**src/rtl/pll_reset_seq.sv**
```systemverilog
// PLL lock qualification and downstream reset sequencer (WAIT -> FILTER -> HOLD -> RUN).
// Define PLL_RESET_SEQ_LOSS_COUNT_EN to build the saturating loss counter; otherwise lost_count reads 0.
module pll_reset_seq #(
  parameter int unsigned LOCK_FILTER = 16,
  parameter int unsigned HOLD_CYCLES = 1024
) (
  input  logic       clk,
  input  logic       reset,
  input  logic       locked,
  input  logic       clr_lost,
  output logic       rst_out,
  output logic       ready,
  output logic       lost_flag,
  output logic [7:0] lost_count
);

  typedef enum logic [1:0] {
    WAIT   = 2'd0,
    FILTER = 2'd1,
    HOLD   = 2'd2,
    RUN    = 2'd3
  } state_t;

  localparam logic [15:0] FILTER_LAST = 16'(LOCK_FILTER - 1);
  localparam logic [15:0] HOLD_LAST   = 16'(HOLD_CYCLES - 1);

  logic        sync_q1;
  logic        lock_s;
  state_t      state;
  state_t      next_state;
  logic [15:0] cnt;
  logic [15:0] next_cnt;
  logic        loss_event;

  // locked comes from the PLL domain, so it is retimed before any decision uses it.
  always_ff @(posedge clk) begin
    if (reset) begin
      sync_q1 <= 1'b0;
      lock_s  <= 1'b0;
    end else begin
      sync_q1 <= locked;
      lock_s  <= sync_q1;
    end
  end

  always_comb begin
    next_state = state;
    next_cnt   = cnt;
    loss_event = 1'b0;
    case (state)
      WAIT: begin
        next_cnt = 16'd0;
        if (lock_s) next_state = FILTER;
      end
      FILTER: begin
        if (!lock_s) begin
          next_state = WAIT;
          next_cnt   = 16'd0;
        end else if (cnt == FILTER_LAST) begin
          next_state = HOLD;
          next_cnt   = 16'd0;
        end else begin
          next_cnt = cnt + 16'd1;
        end
      end
      HOLD: begin
        if (!lock_s) begin
          next_state = WAIT;
          next_cnt   = 16'd0;
        end else if (cnt == HOLD_LAST) begin
          next_state = RUN;
          next_cnt   = 16'd0;
        end else begin
          next_cnt = cnt + 16'd1;
        end
      end
      RUN: begin
        next_cnt = 16'd0;
        if (!lock_s) begin
          next_state = WAIT;
          loss_event = 1'b1;
        end
      end
      default: begin
        next_state = WAIT;
        next_cnt   = 16'd0;
      end
    endcase
  end

  // Outputs are decoded from next_state so they flip on the same edge as RUN entry/exit.
  always_ff @(posedge clk) begin
    if (reset) begin
      state   <= WAIT;
      cnt     <= 16'd0;
      rst_out <= 1'b1;
      ready   <= 1'b0;
    end else begin
      state   <= next_state;
      cnt     <= next_cnt;
      rst_out <= (next_state != RUN);
      ready   <= (next_state == RUN);
    end
  end

  // A loss on the same edge as clr_lost takes priority over the clear.
  always_ff @(posedge clk) begin
    if (reset) begin
      lost_flag <= 1'b0;
    end else if (loss_event) begin
      lost_flag <= 1'b1;
    end else if (clr_lost) begin
      lost_flag <= 1'b0;
    end
  end

`ifdef PLL_RESET_SEQ_LOSS_COUNT_EN
  always_ff @(posedge clk) begin
    if (reset) begin
      lost_count <= 8'd0;
    end else if (loss_event) begin
      if (clr_lost) begin
        lost_count <= 8'd1;
      end else if (lost_count != 8'hFF) begin
        lost_count <= lost_count + 8'd1;
      end
    end else if (clr_lost) begin
      lost_count <= 8'd0;
    end
  end
`else
  assign lost_count = 8'd0;
`endif

endmodule

```
**config.mk**
```make
export PLATFORM = asap7
export DESIGN_NAME = pll_reset_seq
export DESIGN_NICKNAME = d
export VERILOG_FILES = /design/src/rtl/pll_reset_seq.sv
export SDC_FILE = /design/constraint.sdc
export NUM_CORES = 1
export LEC_CHECK = 0
export BUFFER_PORTS_ARGS = -buffer_cell BUFx2_ASAP7_75t_R
export CAP_MARGIN = 20
export CORE_MARGIN = 1
export CORE_UTILIZATION = 51
export CORNER = BC
export CTS_BUF_LIST = BUFx4_ASAP7_75t_R BUFx8_ASAP7_75t_R BUFx16f_ASAP7_75t_R
export DETAILED_ROUTE_END_ITERATION = 10
export PLACE_DENSITY_LB_ADDON = 0.25
export SLEW_MARGIN = 20
export SYNTH_ARGS = -nofsm -noshare
export SYNTH_HDL_FRONTEND = slang
export SYNTH_SLANG_ARGS = --single-unit
```
**constraint.sdc**
```tcl
# times in ps, capacitances in fF
create_clock -name clk -period 180 [get_ports clk]
set_input_delay 0 -clock clk [delete_from_list [all_inputs] [get_ports clk]]
set_output_delay 0 -clock clk [all_outputs]
set_load 5 [all_outputs]
```
==> run_results.csv, run 1 <==
group,metric,value,unit
outcome,status,"complete, no violations",
worst_setup_path,crit_fanout,5,
clocking,ctsResizeCount,0,
cells_and_area,layout.nets,153,
routing,vias,1096,
worst_setup_path,cp-start-kind,"flop",
power,powerDensity,16480,nW/um^2
worst_setup_path,critPathCaptureType,"flop",
cells_and_area,layout.cells.non_filler,188,
place,dpl-instance-area,18.31,um^2
synth,synthCells,114,
timing,max_freq,5694,MHz
die,fp.dieArea,56.51,um^2
routing,wl_per_cell,1.410,um
power,power.total,320.0,uW
job,cap_violations,0,
worst_setup_path,path_class,"flop to flop",
clocking,cts-root-buf,"BUFx4",
die,core_area,29.45,um^2
routing,routed_wirelength,265,um
grt,grt_pass1_wl,462,um
die,io_pins,15,
timing,drv_slew,0,
routing,wl_m3,139,um
place,dp_hpwl,186.5,um
routing,drc,0,
cells_and_area,antenna_cells,0,
clocking,htree_levels,1,
routing,wl_m4,15,um
cells_and_area,syn_to_final_growth,25.07,%
clocking,clock_sinks,23,
die,start_util,52.72,%
cells_and_area,utilization,65.94,%
hold_path,hold_path.class,"primary input to flop",
timing,hold_violations,0,
timing,max_slew_margin,88.20,%
clocking,numCtsBuffers,3,
hold_path,whs_path_depth,5,
timing,fin_tns_setup,0,ps
clocking,cts.clk_slew.worst_paths,18,ps
clocking,clk_latency,39,ps
routing,drt-pass1-iter-count,4,
timing,period_share,97.58,%
timing,finalSetupViolCount,0,
timing,skew,1.723,ps
synth,yosysUniqueCellTypes,29,
synth,synth_seq_cells,23,
power,ir_drop,9.189,mV
routing,viasPerCell,5.830,
place,dp_cells,175,
power,leakage,14.15,nW
timing,worst_pin_slew,37.77,ps
grt,grt_use_total,6.067,%
worst_setup_path,arrival,209,ps
clocking,postCtsSetupBuffers,0,
clocking,cts_tree,"built",
routing,postRouteAntennaNets,0,
synth,synth_area,15.53,um^2
clocking,clockBufferDepth,2,
cells_and_area,final_area,19.42,um^2
cells_and_area,drive_gt1_share,50.68,%
timing,holdWs,3.323,ps
die,die_height,7.517,um
place,portBuffers,6,
die,fp-row-count,20,
worst_setup_path,worstRegToRegCells,5,
place,gp_congestion,0.4692,
routing,m2Wirelength,105,um
timing,min_period,175.6,ps
grt,grt_max_degree,17,
timing,rsz0062_at_grt,"no",
synth,yosys_warnings,1,
synth,synth-seq-area-share,43.19,%
grt,grt.overflow.total,0,
timing,final.setup.worst_slack,4.363,ps
place,place_ws,-5.020,ps
worst_setup_path,critical_path_required,214,ps
die,die_x,7.517,um
grt,grt_pass1_vias,1061,
synth,synth_area_per_cell,0.1362,um^2
routing,drt_iter0_drc,15,
-- power by group --
part           switching [mW]  internal, mW
Combinational          0.0102       0.00557
Sequential           0.000821         0.192
Clock                  0.0577        0.0533
-- critical path, stage by stage, from the launching register on --
cell and delay [ps]:
DFFHQNx1 40, OR5x1 47, BUFx3 22, OR3x4 34, NAND2x1 8, OA211x2 19
-- routing by layer --
| metal | part of all wire [%] | track usage (%) | vias to the layer above |
|---|---|---|---|
| M7 | 0 | 0 | - |
| M6 | 0 | 0 | 0 |
| M5 | 1.9 | 1.175 | 0 |
| M4 | 5.7 | 2.085 | 10 |
| M3 | 52 | 12.73 | 38 |
| M2 | 40 | 13.38 | 595 |
| M1 | - | - | 453 |
-- cell usage in the layout (no fill, tap or decap), types with 4 or more instances in the layout --
master and n:
OAI21x1 4, INVx1 10, OR3x1 7, NAND2x1 10, OA211x2 13, TIELOx1 8, DFFHQNx1 21, BUFx4 4
OA21x2 6, XOR2x2 4, BUFx2 14, AND2x2 5, BUFx3 19
-- logic make-up (layout without fill, tap and decap cells) --
kind of cell | after synthesis | count (layout) | synth area share, %
simple gates | 39 | 39 | 25.35
compound gates | 25 | 26 | 18.03
flops | 23 | 23 | 43.19
buf+inv | 22 | 48 | 9.014
xor+xnor | 4 | 4 | 4.131
other cells | 1 | 8 | 0.2817
-- final cells by class --
type	count	area [um^2]
inverters	10	0.4374
tie cells	8	0.3499
flip-flops and latches	23	6.736
clock buffers	4	0.4082
well taps	40	1.166
multi-input cells	69	7.494
repair buffers	34	2.829
fillers	139	10.03
-- repair_timing --
| item | in CTS | in global routing |
|---|---|---|
| setup endpoints to repair | 3 | 0 |
| hold buffers | 8 | 0 |
| endpoints found under the hold margin | 6 | 0 |
-- cells in the mapped netlist --
| master | count | area, um^2 |
|---|---|---|
| DFFHQNx1 | 23 | 6.707 |
| OA211x2 | 12 | 1.400 |
| BUFx2 | 10 | 0.7290 |
| INVx1 | 10 | 0.4374 |
| NAND2x1 | 10 | 0.8748 |
| OR3x1 | 7 | 0.6124 |
| OA21x2 | 6 | 0.6124 |
| AND2x2 | 5 | 0.4374 |
| OAI21x1 | 4 | 0.4666 |
| XOR2x2 | 4 | 0.6415 |
| AND4x1 | 2 | 0.2041 |
| NOR2x1 | 2 | 0.1750 |
| OR4x1 | 2 | 0.2041 |
| OR4x2 | 2 | 0.2333 |
| AND4x2 | 1 | 0.1166 |
| AND5x1 | 1 | 0.1166 |
| AO21x1 | 1 | 0.08748 |
| AO32x1 | 1 | 0.1166 |
| AOI21x1 | 1 | 0.1166 |
| BUFx3 | 1 | 0.08748 |
| BUFx6f | 1 | 0.1458 |
| NAND3x1 | 1 | 0.1604 |
| NOR3x1 | 1 | 0.1604 |
| OR2x2 | 1 | 0.08748 |
| OR2x6 | 1 | 0.1750 |
| OR3x4 | 1 | 0.1312 |
| OR5x1 | 1 | 0.1166 |
| OR5x2 | 1 | 0.1312 |
| TIELOx1 | 1 | 0.04374 |
-- state kept, by name, summed over array words and instances (netlist names) --
signal     cells
state          2
sync_q1        1
lock_s         1
ready          1
cnt           16
lost_flag      1
rst_out        1
-- path summary, 6_finish.rpt --
path	startpoint	end	slack (ps)
max reg2reg	cnt[3]	cnt[11]	4
min	reset	state[0]	3
max	cnt[3]	cnt[11]	4
min reg2reg	sync_q1	lock_s	48
No activity file was read; power rests on OpenSTA's default activity.
==> run 2: changes to the inputs <==
- CAP_MARGIN: 20 -> 15
- GPL_TIMING_DRIVEN: default -> 0
==> run 2 against run 1 <==
The flow now finishes with violations (negative setup slack). Global-route usage up 0.73 points. Register-to-register slack worse by 8 ps. Non-clock buffer count up 16. Hold slack worse by 1.2 ps. Power down 0.90%. Largest cell class unchanged. Sequential power about the same.
==> run_results.csv, run 2 (synthesis gave the netlist of run 1 again) <==
group,metric,value,unit
place,dp_hpwl,170.1,um
power,leakage,16.15,nW
routing,postRouteAntennaNets,0,
worst_setup_path,critPathCaptureType,"flop",
grt,grt_max_degree,14,
routing,m2Wirelength,100,um
cells_and_area,syn_to_final_growth,34.65,%
worst_setup_path,arrival,219,ps
outcome,failed_checks,"negative setup slack",
routing,drc,0,
die,fp-row-count,20,
cells_and_area,layout.cells.non_filler,203,
routing,wl_per_cell,1.453,um
routing,drt-pass1-iter-count,2,
clocking,clk_latency,41,ps
routing,wl_m4,20,um
worst_setup_path,path_class,"flop to flop",
clocking,htree_levels,1,
timing,min_period,183.8,ps
timing,final.setup.worst_slack,-3.846,ps
worst_setup_path,critical_path_required,215,ps
cells_and_area,top_regs,"cnt: 16 flops, state: 2 flops",
clocking,cts-root-buf,"BUFx4",
worst_setup_path,cp-start-kind,"flop",
hold_path,hold_path.class,"primary input to flop",
cells_and_area,largest_reg_flops,16,
die,start_util,52.72,%
die,io_pins,15,
timing,holdWs,2.111,ps
worst_setup_path,crit_fanout,6,
clocking,cts_tree,"built",
routing,routed_wirelength,295,um
cells_and_area,final_cell_mix,"24 x BUFx3, 22 x BUFx2, 20 x DFFHQNx1",
routing,viasPerCell,5.734,
timing,worst_pin_slew,36.64,ps
place,dp_cells,167,
power,ir_drop,9.721,mV
cells_and_area,antenna_cells,0,
clocking,numCtsBuffers,3,
clocking,clock_sinks,23,
timing,drv_slew,0,
cells_and_area,top_register,"cnt",
power,powerDensity,15170,nW/um^2
cells_and_area,nFillCells,129,
place,place_ws,-24.70,ps
place,portBuffers,6,
die,die_x,7.517,um
cells_and_area,layout.nets,168,
die,fp.dieArea,56.51,um^2
place,dpl-instance-area,17.48,um^2
timing,rsz0062_at_grt,"yes",
timing,finalSetupViolCount,2,
die,die_height,7.517,um
timing,skew,2.879,ps
timing,period_share,102.1,%
die,core_area,29.45,um^2
cells_and_area,final_area,20.91,um^2
grt,grt_use_total,6.798,%
grt,grt_pass1_wl,490,um
job,cap_violations,0,
power,power.total,317.1,uW
timing,max_slew_margin,88.55,%
outcome,status,"complete, but fails checks",
timing,max_freq,5439,MHz
grt,grt.overflow.total,0,
cells_and_area,drive_gt1_share,56.44,%
place,gp_congestion,0.4782,
cells_and_area,final_common_cell,"BUFx3",
timing,hold_violations,0,
routing,drt_iter0_drc,20,
grt,grt_pass1_vias,1112,
clocking,cts.clk_slew.worst_paths,19,ps
routing,vias,1164,
routing,wl_m3,164,um
clocking,clockBufferDepth,2,
==> run 2: cell count changes in the layout (fill, tap and decap cells not counted) <==
cell	change
BUFx2	+8
OA211x2	-1
DFFHQNx2	+1
BUFx4	-1
INVx2	+1
BUFx6f	+3
AND5x2	+1
AND5x1	-1
BUFx3	+5
DFFHQNx1	-1
==> run 2: worst max-delay path, cell delays in order, from the launching register on <==
cell and delay (ps):
DFFHQNx1 44, OR5x1 42, BUFx6f 18, OR4x1 30, XOR2x2 27, OA21x2 15
==> run 2: power by group <==
part	internal [mW]	leakage (nW)	switching [mW]
sequential	0.192	3.88	0.000737
clock	0.0422	0.261	0.0623
combinational	0.00876	12.0	0.0110
total	0.243	16.2	0.0741
==> run 2: cell type report <==
class                   instances  area, um^2  share of cell area [%]
multi-input cells              68       7.552                   36.12
clock inverters                 1     0.05832                  0.2789
clock buffers                   3      0.3062                   1.464
well taps                      40       1.166                   5.579
tie cells                       8      0.3499                   1.674
plain buffers                  11       1.021                   4.881
repair buffers                 39       3.266                   15.62
flip-flops and latches         23       6.751                   32.29
inverters                      10      0.4374                   2.092
==> run 2: per-layer routing <==
metal	vias up	part of all wire (%)	GRT usage (%)
M7	-	0	0
M6	0	0	0
M5	0	3.4	2.276
M4	12	6.8	2.660
M3	48	56	15.96
M2	624	34	11.81
M1	480	-	-
==> run 2: timing repair <==
item / in CTS / in global routing
endpoints found under the hold margin: 7 / 0
setup buffers: 19 / 6
hold buffers: 8 / 0
pin swaps: 4 / 4
setup endpoints to repair: 13 / 15
resized for setup: 3 / 2
gates cloned: 0 / 0
==> run 2: worst paths after layout <==
check                               from        to  slack (ps)  depth (start not counted)
worst min register to register  state[0]   rst_out          45                          2
worst max-delay path              cnt[3]    cnt[8]          -4                          5
worst min-delay path               reset  state[0]           2                          5
worst max register to register    cnt[3]    cnt[8]          -4                          5
==> run 2: metrics by stage <==
step           utilization [%]  setup TNS (ps)
6_report                 70.99          -7.596
2_1_floorplan                -          -86.31
5_1_grt                  70.99          -18.45
3_5_place_dp             59.36          -234.2
3_3_place_gp             59.36          -228.3
4_1_cts                  68.71          -5.173
